<file path="src/rtl/mealy_io_pkg.sv">
// Shared types and defaults for the Mealy step machine and its input conditioner.
package mealy_io_pkg;

    localparam int unsigned SW_W                = 2;
    localparam int unsigned DEBOUNCE_CYCLES_DEF = 16;

    typedef logic [SW_W-1:0] sym_t;

    // Counter width able to hold 0..n-1, never narrower than one bit.
    function automatic int unsigned cnt_width(input int unsigned n);
        return (n > 1) ? $clog2(n) : 1;
    endfunction

endpackage

</file>
<file path="src/rtl/debounce_cell.sv">
// One-bit two-flop synchroniser followed by a stable-sample debouncer.
module debounce_cell
    import mealy_io_pkg::*;
#(
    parameter int unsigned DEBOUNCE_CYCLES = DEBOUNCE_CYCLES_DEF
) (
    input  logic clk,
    input  logic reset_n,
    input  logic i_raw,
    output logic o_sync,
    output logic o_deb,
    output logic o_deb_d
);

    localparam int unsigned CW = cnt_width(DEBOUNCE_CYCLES);

    logic          r_s1;
    logic          r_s2;
    logic          r_deb;
    logic [CW-1:0] r_cnt;
    logic [CW-1:0] w_cnt_d;
    logic          w_deb_d;

    always_comb begin
        w_deb_d = r_deb;
        w_cnt_d = '0;
        if (r_s2 != r_deb) begin
            if (r_cnt == CW'(DEBOUNCE_CYCLES - 1)) begin
                w_deb_d = r_s2;
            end else begin
                w_cnt_d = r_cnt + 1'b1;
            end
        end
    end

    always_ff @(posedge clk or negedge reset_n) begin
        if (!reset_n) begin
            r_s1  <= 1'b0;
            r_s2  <= 1'b0;
            r_deb <= 1'b0;
            r_cnt <= '0;
        end else begin
            r_s1  <= i_raw;
            r_s2  <= r_s1;
            r_deb <= w_deb_d;
            r_cnt <= w_cnt_d;
        end
    end

    assign o_sync  = r_s2;
    assign o_deb   = r_deb;
    assign o_deb_d = w_deb_d;

endmodule

</file>
<file path="src/rtl/mealy_input_stage.sv">
// Input conditioner ahead of the Mealy step FSM: debounced symbol, step strobe, step counter.
// Define MEALY_AUTOSTEP_EN to add the auto_mode port and timer-driven stepping.
module mealy_input_stage
    import mealy_io_pkg::*;
#(
    parameter int unsigned DEBOUNCE_CYCLES = DEBOUNCE_CYCLES_DEF,
    parameter int unsigned CNT_W           = 8
`ifdef MEALY_AUTOSTEP_EN
    ,
    parameter int unsigned AUTO_PERIOD     = 1000
`endif
) (
    input  logic             clk,
    input  logic             reset_n,
    input  sym_t             sw_raw,
    input  logic             btn_raw,
`ifdef MEALY_AUTOSTEP_EN
    input  logic             auto_mode,
`endif
    output sym_t             sw_out,
    output logic             step_pulse,
    output logic [CNT_W-1:0] step_count
);

    sym_t             w_sw_sync;
    sym_t             w_sw_deb;
    sym_t             w_sw_deb_d;
    logic             w_btn_sync;
    logic             w_btn_deb;
    logic             w_btn_deb_d;
    logic             w_btn_edge;
    logic             w_step_d;
    logic             w_unused;

    logic [1:0]       r_prime;
    logic             r_armed;
    logic             r_btn_q;
    logic             r_step_pulse;
    sym_t             r_sw_out;
    logic [CNT_W-1:0] r_step_count;

    for (genvar i = 0; i < SW_W; i++) begin : g_sw
        debounce_cell #(
            .DEBOUNCE_CYCLES(DEBOUNCE_CYCLES)
        ) u_deb (
            .clk     (clk),
            .reset_n (reset_n),
            .i_raw   (sw_raw[i]),
            .o_sync  (w_sw_sync[i]),
            .o_deb   (w_sw_deb[i]),
            .o_deb_d (w_sw_deb_d[i])
        );
    end

    debounce_cell #(
        .DEBOUNCE_CYCLES(DEBOUNCE_CYCLES)
    ) u_deb_btn (
        .clk     (clk),
        .reset_n (reset_n),
        .i_raw   (btn_raw),
        .o_sync  (w_btn_sync),
        .o_deb   (w_btn_deb),
        .o_deb_d (w_btn_deb_d)
    );

    assign w_unused   = ^{w_sw_sync, w_sw_deb, w_btn_deb_d};
    assign w_btn_edge = w_btn_deb & ~r_btn_q & r_armed;

`ifdef MEALY_AUTOSTEP_EN
    localparam int unsigned PW = cnt_width(AUTO_PERIOD);

    logic [PW-1:0] r_period;
    logic          w_auto_fire;

    assign w_auto_fire = auto_mode && (r_period == PW'(AUTO_PERIOD - 1));
    // Button edges are ignored while the timer owns the strobe.
    assign w_step_d    = auto_mode ? w_auto_fire : w_btn_edge;

    always_ff @(posedge clk or negedge reset_n) begin
        if (!reset_n) begin
            r_period <= '0;
        end else if (!auto_mode || w_auto_fire) begin
            r_period <= '0;
        end else begin
            r_period <= r_period + 1'b1;
        end
    end
`else
    assign w_step_d = w_btn_edge;
`endif

    always_ff @(posedge clk or negedge reset_n) begin
        if (!reset_n) begin
            r_prime      <= '0;
            r_armed      <= 1'b0;
            r_btn_q      <= 1'b0;
            r_step_pulse <= 1'b0;
            r_sw_out     <= '0;
            r_step_count <= '0;
        end else begin
            // Arm only on a real released sample, not on the reset value still in the sync pipe.
            r_prime <= {r_prime[0], 1'b1};
            if (&r_prime && !w_btn_sync && !w_btn_deb) begin
                r_armed <= 1'b1;
            end
            r_btn_q      <= w_btn_deb;
            r_step_pulse <= w_step_d;
            // Hold the symbol while the strobe is high so the FSM samples the pre-step value.
            if (!w_step_d) begin
                r_sw_out <= w_sw_deb_d;
            end
            if (r_step_pulse) begin
                r_step_count <= r_step_count + 1'b1;
            end
        end
    end

    assign sw_out     = r_sw_out;
    assign step_pulse = r_step_pulse;
    assign step_count = r_step_count;

endmodule

</file>
<file path="config.mk">
export PLATFORM = asap7
export DESIGN_NAME = mealy_input_stage
export DESIGN_NICKNAME = d
export VERILOG_FILES = /design/src/rtl/mealy_io_pkg.sv /design/src/rtl/debounce_cell.sv /design/src/rtl/mealy_input_stage.sv
export SDC_FILE = /design/constraint.sdc
export NUM_CORES = 1
export LEC_CHECK = 0
export ABC_AREA = 1
export BUFFER_PORTS_ARGS = -buffer_cell BUFx4_ASAP7_75t_R
export CORE_UTILIZATION = 52
export CORNER = BC
export CTS_CLUSTER_DIAMETER = 10
export DETAILED_ROUTE_END_ITERATION = 7
export GPL_TIMING_DRIVEN = 0
export HOLD_SLACK_MARGIN = 15.0
export PLACE_DENSITY = 0.79
export SETUP_SLACK_MARGIN = 10.0
export SYNTH_ARGS = -nofsm -noshare
export SYNTH_HDL_FRONTEND = slang
export SYNTH_SLANG_ARGS = --single-unit
export TNS_END_PERCENT = 5
</file>
<file path="constraint.sdc">
# times in ps, capacitances in fF
create_clock -name clk -period 130 [get_ports clk]
set_clock_uncertainty 5 [all_clocks]
set_input_delay 6.5 -clock clk [delete_from_list [all_inputs] [get_ports clk]]
set_output_delay 6.5 -clock clk [all_outputs]
set_load 5 [all_outputs]
</file>
==> key figures, run 1 <==
Outcome
  • Outcome: finished with violations
  • Failing checks: negative setup slack

Routing
  • Routed WL: 355 um
  • DRC errors left: 0
  • DR WL M3: 208 um
  • Drt via density: 5.11
  • Number of routed nets with antenna violations: 0
  • M4 wire len: 19 um
  • First-pass iteration count of the detailed router: 3
  • Wire length on M2: 114 um
  • Detailed-route via count: 1369
  • Initial DRC count: 12
  • DR WL/cell: 1.32 um

STA
  • Hold Fails Final Rpt: 0
  • Fmax: 6.61 GHz
  • PnR worst setup slack: -21.2 ps
  • Setup TNS: -225 ps
  • Slew @ Worst Pin: 122 ps
  • Final Hold Slack: 16.9 ps
  • Relative slew slack: 0.619
  • Ratio of final minimum period to clock period: 1.16
  • Min Tclk post-route: 151 ps
  • RSZ-0062 raised after global routing: yes
  • Max-slew violation count: 0
  • Final setup viols: 22

CTS
  • CTS root buf: BUFx2
  • H-tree depth: 2
  • Worst-path clk slew: 27 ps
  • Max Root-Sink Buffers: 2
  • TritonCTS Sinks: 36
  • Clock Latency Late Sink: 39 ps
  • CTS buffer count: 5
  • TritonCTS clock tree: done

Synth
  • Top post-synthesis cells by area: DFFASRHQNx1, XOR2x2, INVx1
  • Seq cells post-synth: 36
  • Post-synth ARST share: 1.00
  • Commonest cells post-synth: DFFASRHQNx1, INVx1, NAND2x1
  • Cell taking the most area after synthesis: DFFASRHQNx1
  • Main flop type after synthesis: DFFASRHQNx1
  • Mapped Cells: 135
  • Synthesized area: 23.4 um^2
  • Synth Warn #: 1
  • Post-synth top area share: 0.582
  • Syn_area_per_cell: 0.174 um^2
  • Sequential area share after synthesis: 0.582
  • Count leader, synth: DFFASRHQNx1
  • Distinct cells, synth: 24

Floorplanning
  • Io pins: 16
  • Core Rows: 24
  • Core box area: 43.0 um^2
  • Die width: 8.71 um
  • Initial Util: 0.544
  • Die Y: 8.71 um
  • Die ar.: 75.9 um^2

Global routing
  • Largest net degree at the start of global routing: 37
  • First-pass GRT wire length: 608 um
  • Total GRT Usage: 0.0630
  • Vias in the first global route: 1359
  • Total grt overflow: 0

Worst setup path
  • CP required: 154 ps
  • Startpoint Class: flip-flop
  • CP Capture Type: flip-flop
  • CP arrival: 175 ps
  • Crit-path max FO: 3
  • Crit Path Class: reg2reg

Pwr
  • Max IR drop VDD: 6.35 mV
  • Sw Ratio: 0.319
  • Combinational Power Share: 0.105
  • Seq pwr share: 0.472
  • Net Sw Power: 0.000198 W
  • Int Power: 0.000421 W
  • Power per cell area: 19700 mW/mm^2
  • Clock share of power: 0.423
  • Leak: 15.8 nW

Layout
  • Nets: 224
  • Ant. Diodes: 0
  • Layout area overhead: 34.2%
  • Layout cell share with drive strength beyond 1: 0.377

Worst hold path
  • Worst hold path type: in2async

Placement
  • Gpl congestion: 0.520
  • Port bufs: 15
  • Hpwl dp: 250 um

Job
  • Max_cap viols: 0
[worst paths after layout]
kind	cells past startpoint	to	from	slack, ps
worst min-delay path	4	step_count[5]	reset_n	17
worst min register to register	1	g_sw[1].u_deb.o_sync	g_sw[1].u_deb.r_s1	27
worst max register to register	6	step_count[7]	step_count[2]	-21
min in group clk	6	g_sw[1].u_deb.r_s1	sw_raw[1]	24
worst max-delay path	6	step_count[7]	step_count[2]	-21
max in group asynchronous	4	sw_out[0]	reset_n	72
[cell usage in the layout (no fill, tap or decap)]
master        n
TIEHIx1      37
DFFASRHQNx1  36
BUFx2        23
INVx1        21
BUFx6f       13
NAND2x1      11
AND3x1        9
XOR2x2        7
INVx3         6
NOR2x1        6
OAI21x1       6
BUFx4         5
BUFx3         5
INVx2         4
AND2x2        4
OR4x1         4
AOI21x1       4
NOR2x2        4
OA21x2        2
AND2x4        2
NAND3x2       2
CKINVDCx12    1
NOR3x2        1
NAND3x1       1
NAND2x2       1
AO21x1        1
XOR2x1        1
INVx4         1
BUFx12        1
BUFx4f        1
[flip-flops by register name, summed over array words and instances (netlist names), 2 cells and up]
register and count:
g_sw.u_deb.r_cnt 8, step_count 8, u_deb_btn.r_cnt 4, g_sw.u_deb.o_deb 2
g_sw.u_deb.o_sync 2, g_sw.u_deb.r_s1 2, r_prime 2, sw_out 2
[through the flow]
| step | power, W | instances | worst slack (ps) | instance area (um^2) | utilization |
|---|---|---|---|---|---|
| final | 0.000619 | 268 | -21.2 | 31.4 | 0.730 |
| after global routing | 0.000638 | 268 | -25.2 | 31.4 | 0.730 |
| after CTS | 0.000621 | 265 | -21.6 | 31.0 | 0.721 |
| after detailed placement | 0.000351 | 234 | -15.4 | 27.9 | 0.649 |
| after global placement | 0.000348 | 234 | -12.6 | 27.9 | 0.649 |
| after floorplan | 0.000334 | 171 | -9.98 | 25.0 | - |
[per-layer routing]
metal,global-route usage,up-vias,share of wire
M4,0.0231,13,0.054
M7,0,-,0
M2,0.121,778,0.32
M3,0.138,46,0.59
M6,0,0,0
M5,0.0236,0,0.034
M1,-,532,-
[power by group through the flow]
stage                     clock network [W]  registers [W]   logic, W
after floorplan                           0       0.000300  0.0000342
after global placement                    0       0.000301  0.0000478
after detailed placement                  0       0.000301  0.0000492
after CTS                          0.000265       0.000292  0.0000634
after global routing               0.000277       0.000293  0.0000677
final                              0.000262       0.000292  0.0000647
[layout make-up]
| type | count | area (um^2) |
|---|---|---|
| clock buffers | 6 | 0.598 |
| well taps | 48 | 1.40 |
| plain buffers | 1 | 0.146 |
| fillers | 187 | 11.6 |
| repair buffers | 41 | 4.13 |
| tie cells | 37 | 1.62 |
| clock inverters | 2 | 0.160 |
| inverters | 31 | 1.90 |
| flip-flops and latches | 36 | 13.6 |
| multi-input cells | 66 | 7.84 |
[worst max-delay path: stages, from the launching register on]
cell,delay [ps]
DFFASRHQNx1,68
CKINVDCx12,12
BUFx6f,14
NAND3x2,8
NOR2x2,12
NAND3x1,12
NAND2x2,8
[repair_timing]
item                                   4_1_cts  5_1_grt
setup buffers                                5        3
gates cloned                                 0        0
endpoints found under the hold margin       39        0
setup endpoints to repair                   30       32
pin swaps                                   16        8
hold buffers                                18        0
resized for setup                           23        5
[logic make-up after synthesis]
group                     after synthesis  share of synthesized area
AOI/OAI and AO/OA                      13                     0.0622
xor gates and xnor gates                8                     0.0554
and+or+nand+nor                        45                      0.215
buffers and inverters                  32                     0.0834
other                                   1                    0.00187
DFF                                    36                      0.582
Power figures use the tool's default switching activity.
==> run 2: changes to the inputs <==
--- a/config.mk
+++ b/config.mk
@@ -13,9 +13,11 @@
 export DETAILED_ROUTE_END_ITERATION = 7
 export GPL_TIMING_DRIVEN = 0
 export HOLD_SLACK_MARGIN = 15.0
-export PLACE_DENSITY = 0.79
+export PLACE_DENSITY = 0.78
 export SETUP_SLACK_MARGIN = 10.0
 export SYNTH_ARGS = -nofsm -noshare
 export SYNTH_HDL_FRONTEND = slang
+export SYNTH_HIERARCHICAL = 1
+export SYNTH_MINIMUM_KEEP_SIZE = 0
 export SYNTH_SLANG_ARGS = --single-unit
 export TNS_END_PERCENT = 5
==> run 2 against run 1 <==
The run still ends with negative setup slack unresolved. Via count rose by 9.6%. Worst setup slack improved by 10 ps. Sequential power hardly changed. Largest cell class unchanged.
==> key figures, run 2 <==
Synth
  • Synth Warn #: 35
  • Syn_area_per_cell: 0.162 um^2
  • Commonest cells post-synth: DFFASRHQNx1, INVx1, NAND2x1
  • Sequential area share after synthesis: 0.556
  • Cell taking the most area after synthesis: DFFASRHQNx1
  • Post-synth top area share: 0.556
  • Post-synth ARST share: 1.00
  • Top post-synthesis cells by area: DFFASRHQNx1, NAND2x1, INVx1
  • Count leader, synth: DFFASRHQNx1
  • Synthesized area: 24.5 um^2
  • Main flop type after synthesis: DFFASRHQNx1
  • Distinct cells, synth: 22
  • Mapped Cells: 151
  • Seq cells post-synth: 36

STA
  • Relative slew slack: 0.640
  • Hold Fails Final Rpt: 0
  • Min Tclk post-route: 141 ps
  • Slew @ Worst Pin: 115 ps
  • Fmax: 7.09 GHz
  • RSZ-0062 raised after global routing: yes
  • Max-slew violation count: 0
  • PnR worst setup slack: -11.0 ps
  • Final setup viols: 19
  • Final Hold Slack: 19.5 ps
  • Ratio of final minimum period to clock period: 1.08

Pwr
  • Max IR drop VDD: 3.72 mV
  • Power per cell area: 18400 mW/mm^2
  • Leak: 17.1 nW
  • Total power: 0.000605 W

Outcome
  • Failing checks: negative setup slack
  • Outcome: finished with violations

Routing
  • Drt via density: 5.16
  • Detailed-route via count: 1501
  • First-pass iteration count of the detailed router: 3
  • Initial DRC count: 10
  • DRC errors left: 0
  • Number of routed nets with antenna violations: 0
  • DR WL/cell: 1.30 um
  • Routed WL: 377 um

CTS
  • TritonCTS Sinks: 36
  • CTS root buf: BUFx2
  • CTS buffer count: 5
  • Max Root-Sink Buffers: 2
  • H-tree depth: 2
  • Clock Latency Late Sink: 37 ps
  • TritonCTS clock tree: done
  • Worst-path clk slew: 23 ps

Layout
  • Nets: 245
  • Number of fill cells: 223
  • Ant. Diodes: 0
  • Layout cell share with drive strength beyond 1: 0.415
  • Most common cell after layout, fill and taps aside: TIEHIx1
  • Layout area overhead: 34.2%
  • Commonest cells after routing, fill and taps aside: TIEHIx1, DFFASRHQNx1, INVx1

Placement
  • Gpl congestion: 0.524
  • Port bufs: 15
  • Dpl ws: -14.9 ps
  • Hpwl dp: 261 um

Worst setup path
  • Reg-to-reg slack, setup: -11 ps
  • Crit Path Class: reg2reg
  • CP arrival: 170 ps
  • Crit-path max FO: 4
  • CP required: 159 ps
  • CP Capture Type: flip-flop
  • CP top delay family: simple AND/OR/NAND/NOR gates
  • Slowest cell on the critical path: DFFASRHQNx1
  • Startpoint Class: flip-flop
  • CP Cell Sequence: NOR2x2 -> NAND2x2 -> NOR2x2 -> AOI21x1 -> NOR2x2
  • RR Endpoint: step_count[7]
  • Most used cell, CP: NOR2x2
  • CP peak stage delay: 54 ps
  • Reg2reg start: step_pulse
  • Worst path buffer plus inverter count: 0
  • Worst r2r path cells: 5

Global routing
  • Total GRT Usage: 0.0668
  • Vias in the first global route: 1526
  • Largest net degree at the start of global routing: 37
  • First-pass GRT wire length: 666 um
  • Total grt overflow: 0

Floorplanning
  • Die ar.: 78.6 um^2
  • Die width: 8.87 um
  • Die Y: 8.87 um
  • Core Rows: 25
  • Initial Util: 0.534
  • Core box area: 45.9 um^2
  • Io pins: 16

Worst hold path
  • Worst hold path type: in2async

Job
  • Max_cap viols: 0
run 2: where the power goes:
group	switching, W	leakage (nW)	internal (W)
Sequential	0.0000154	3.85	0.000279
Clock	0.000130	0.457	0.000106
Combinational	0.0000406	12.8	0.0000344
Total	0.000186	17.1	0.000419
run 2: cell type report:
cell class	instances	area, um^2	area share
Inverter	36	1.78	0.0541
Tie cell	37	1.62	0.0492
Sequential cell	36	13.6	0.415
Timing Repair Buffer	49	4.72	0.144
Tap cell	50	1.46	0.0443
Clock buffer	8	0.685	0.0208
Buffer	1	0.0875	0.00266
Multi-Input combinational cell	74	8.91	0.271
run 2: how the worst max path moves through the flow:
stage	start	end	cells after the start
floorplan	g_sw[0].u_deb/r_cnt[0]	sw_out[0]	5
global placement	g_sw[1].u_deb/r_cnt[0]	sw_out[1]	5
detailed placement	g_sw[1].u_deb/r_cnt[0]	sw_out[1]	5
CTS	g_sw[1].u_deb/r_cnt[0]	sw_out[1]	5
global route	step_pulse	step_count[7]	5
finish	step_pulse	step_count[7]	5
run 2: per-layer routing:
metal / vias to the layer above / global-route usage / wire, um
M1: 582 / - / -
M2: 841 / 0.128 / 123
M3: 59 / 0.148 / 215
M4: 19 / 0.0238 / 22
M5: 0 / 0.0249 / 14
M6: 0 / 0 / 0
M7: - / 0 / 0
run 2: what timing repair did:
item                                    in CTS  in global routing
resized for setup                           26                  1
endpoints found under the setup margin      32                 34
pin swaps                                   15                 12
setup buffers                               12                  4
hold endpoints to repair                    39                  0
hold buffers                                18                  0
gates cloned                                 0                  0
run 2: cell families (layout without fill, tap and decap cells):
kind of cell	after synthesis	after routing	synth area share
and+or+nand+nor	55	55	0.262
other	4	37	0.00713
xor gates and xnor gates	7	7	0.0458
buffers and inverters	37	94	0.0731
DFF	36	36	0.556
AOI/OAI and AO/OA	12	12	0.0553
run 2: worst reg2reg max path: stages, from the launching register on:
cell	delay, ps
DFFASRHQNx1	54
NOR2x2	22
NAND2x2	20
NOR2x2	14
AOI21x1	14
NOR2x2	10
run 2: metrics by stage:
stage	area (um^2)	std cells	utilization	TNS, ps
4_1_cts	32.5	287	0.709	-110
3_3_place_gp	29.0	249	0.630	-56.8
5_1_grt	32.9	291	0.717	-188
2_1_floorplan	26.0	184	-	-29.0
3_5_place_dp	29.0	249	0.630	-81.8
6_report	32.9	291	0.717	-100
==> run 3: changes to the inputs <==
--- a/config.mk
+++ b/config.mk
@@ -13,7 +13,7 @@
 export DETAILED_ROUTE_END_ITERATION = 7
 export GPL_TIMING_DRIVEN = 0
 export HOLD_SLACK_MARGIN = 15.0
-export PLACE_DENSITY = 0.78
+export PLACE_DENSITY = 0.73
 export SETUP_SLACK_MARGIN = 10.0
 export SYNTH_ARGS = -nofsm -noshare
 export SYNTH_HDL_FRONTEND = slang
==> run 3 against run 2 <==
The run still ends with negative setup slack unresolved. Worst setup slack got worse by 3.8 ps. First-iteration DRC count rose to 2.8 times the previous value. Sequential cell count did not move. Register-to-register slack got worse by 4 ps. Combinational power rose by 13%. Routed wire length rose by 0.80%. Die area did not move. Core utilization rose by 0.063 points. Maximum frequency fell by 2.6%. Via count fell by 3.5%.
==> key figures, run 3 (synthesis gave the netlist of run 2 again) <==
STA
  • Ratio of final minimum period to clock period: 1.11
  • Fmax: 6.91 GHz
  • Final setup viols: 17
  • Relative slew slack: 0.648
  • RSZ-0062 raised after global routing: yes
  • Final Hold Slack: 19.1 ps
  • PnR worst setup slack: -14.8 ps
  • Max-slew violation count: 0
  • Hold Fails Final Rpt: 0
  • Min Tclk post-route: 145 ps
  • Slew @ Worst Pin: 113 ps

CTS
  • Max Root-Sink Buffers: 2
  • Clock Latency Late Sink: 38 ps
  • Worst-path clk slew: 24 ps
  • TritonCTS Sinks: 36
  • H-tree depth: 2
  • CTS root buf: BUFx2
  • CTS buffer count: 5
  • TritonCTS clock tree: done

Routing
  • Drt via density: 5.03
  • Detailed-route via count: 1448
  • Initial DRC count: 28
  • DRC errors left: 0
  • DR WL/cell: 1.32 um
  • Routed WL: 380 um
  • Number of routed nets with antenna violations: 0
  • First-pass iteration count of the detailed router: 3

Worst setup path
  • Worst r2r path cells: 3
  • Reg2reg start: step_count[2]
  • Slowest cell on the critical path: DFFASRHQNx1
  • Crit Path Class: reg2reg
  • CP Capture Type: flip-flop
  • CP top delay family: flip-flops
  • RR Endpoint: step_count[4]
  • CP Cell Sequence: NOR2x2 -> NAND3x2 -> XOR2x2
  • Worst path buffer plus inverter count: 0
  • Crit-path max FO: 4
  • Startpoint Class: flip-flop
  • Reg-to-reg slack, setup: -15 ps
  • CP peak stage delay: 58 ps
  • CP arrival: 165 ps
  • Critical Path Start: step_count[2]
  • CP required: 150 ps

Global routing
  • Vias in the first global route: 1472
  • First-pass GRT wire length: 611 um
  • Largest net degree at the start of global routing: 37
  • Total GRT Usage: 0.0630
  • Total grt overflow: 0

Placement
  • Placed insts: 249
  • Port bufs: 15
  • Hpwl dp: 267 um
  • Gpl congestion: 0.513

Outcome
  • Outcome: finished with violations
  • Failing checks: negative setup slack

Pwr
  • Power per cell area: 18900 mW/mm^2
  • Leak: 16.8 nW
  • Total power: 0.000624 W
  • Max IR drop VDD: 5.63 mV

Worst hold path
  • Worst hold path type: in2async

Floorplanning
  • Core Rows: 25
  • Core box area: 45.9 um^2
  • Die Y: 8.87 um
  • Die ar.: 78.6 um^2
  • Initial Util: 0.534
  • Io pins: 16
  • Die width: 8.87 um

Layout
  • Final cell count without fillers: 288
  • Ant. Diodes: 0
  • Commonest cells after routing, fill and taps aside: TIEHIx1, DFFASRHQNx1, INVx1
  • Number of fill cells: 225
  • Layout cell share with drive strength beyond 1: 0.408
  • Layout area overhead: 34.3%
  • Most common cell after layout, fill and taps aside: TIEHIx1
  • Nets: 243

Job
  • Max_cap viols: 0
[run 3: power by group]
| group | internal [W] | total, W | switching [W] |
|---|---|---|---|
| Combinational | 0.0000397 | 0.0000848 | 0.0000450 |
| Sequential | 0.000279 | 0.000293 | 0.0000142 |
| Clock | 0.000113 | 0.000246 | 0.000132 |
[run 3: metal layers]
| metal | GRT usage | routed length [um] | vias up |
|---|---|---|---|
| M1 | - | - | 577 |
| M3 | 0.138 | 222 | 53 |
| M2 | 0.115 | 125 | 796 |
| M6 | 0 | 0 | 0 |
| M4 | 0.0248 | 19 | 22 |
| M5 | 0.0293 | 13 | 0 |
| M7 | 0 | 0 | - |
[run 3: what timing repair did]
item / CTS / global route
hold buffers: 18 / 0
setup buffers: 3 / 11
gates cloned: 0 / 0
endpoints found under the hold margin: 39 / 0
endpoints found under the setup margin: 33 / 34
pin swaps: 3 / 13
resized for setup: 4 / 21
[run 3: how the worst max path moves through the flow]
stage	to	slack [ps]	cells past startpoint
after floorplan	sw_out[0]	-8	5
after global placement	sw_out[1]	-12	5
after detailed placement	sw_out[0]	-15	5
after CTS	step_count[4]	-17	3
after global routing	step_count[4]	-18	3
final	step_count[4]	-15	3
[run 3: worst register-to-register path, delay by kind of cell (launching register included)]
kind                      cells  stage delay (ps)
DFF                           1               58
xor gates and xnor gates      1               28
and+or+nand+nor               2               40
[run 3: stage by stage]
stage / cell area, um^2 / utilization / setup TNS [ps] / setup slack [ps]
finish: 32.9 / 0.717 / -137 / -14.8
global route: 32.9 / 0.717 / -212 / -18.0
CTS: 31.3 / 0.682 / -179 / -16.6
detailed placement: 29.0 / 0.630 / -83.1 / -15.1
global placement: 29.0 / 0.630 / -58.0 / -11.8
floorplan: 26.0 / - / -29.0 / -8.28
[run 3: final cells by class]
class,instances,area [um^2],share of cell area
Multi-Input combinational cell,74,9.04,0.274
Clock buffer,7,0.671,0.0204
Tie cell,37,1.62,0.0491
Buffer,1,0.0875,0.00266
Tap cell,50,1.46,0.0443
Inverter,36,1.76,0.0536
Sequential cell,36,13.6,0.414
Timing Repair Buffer,47,4.65,0.141
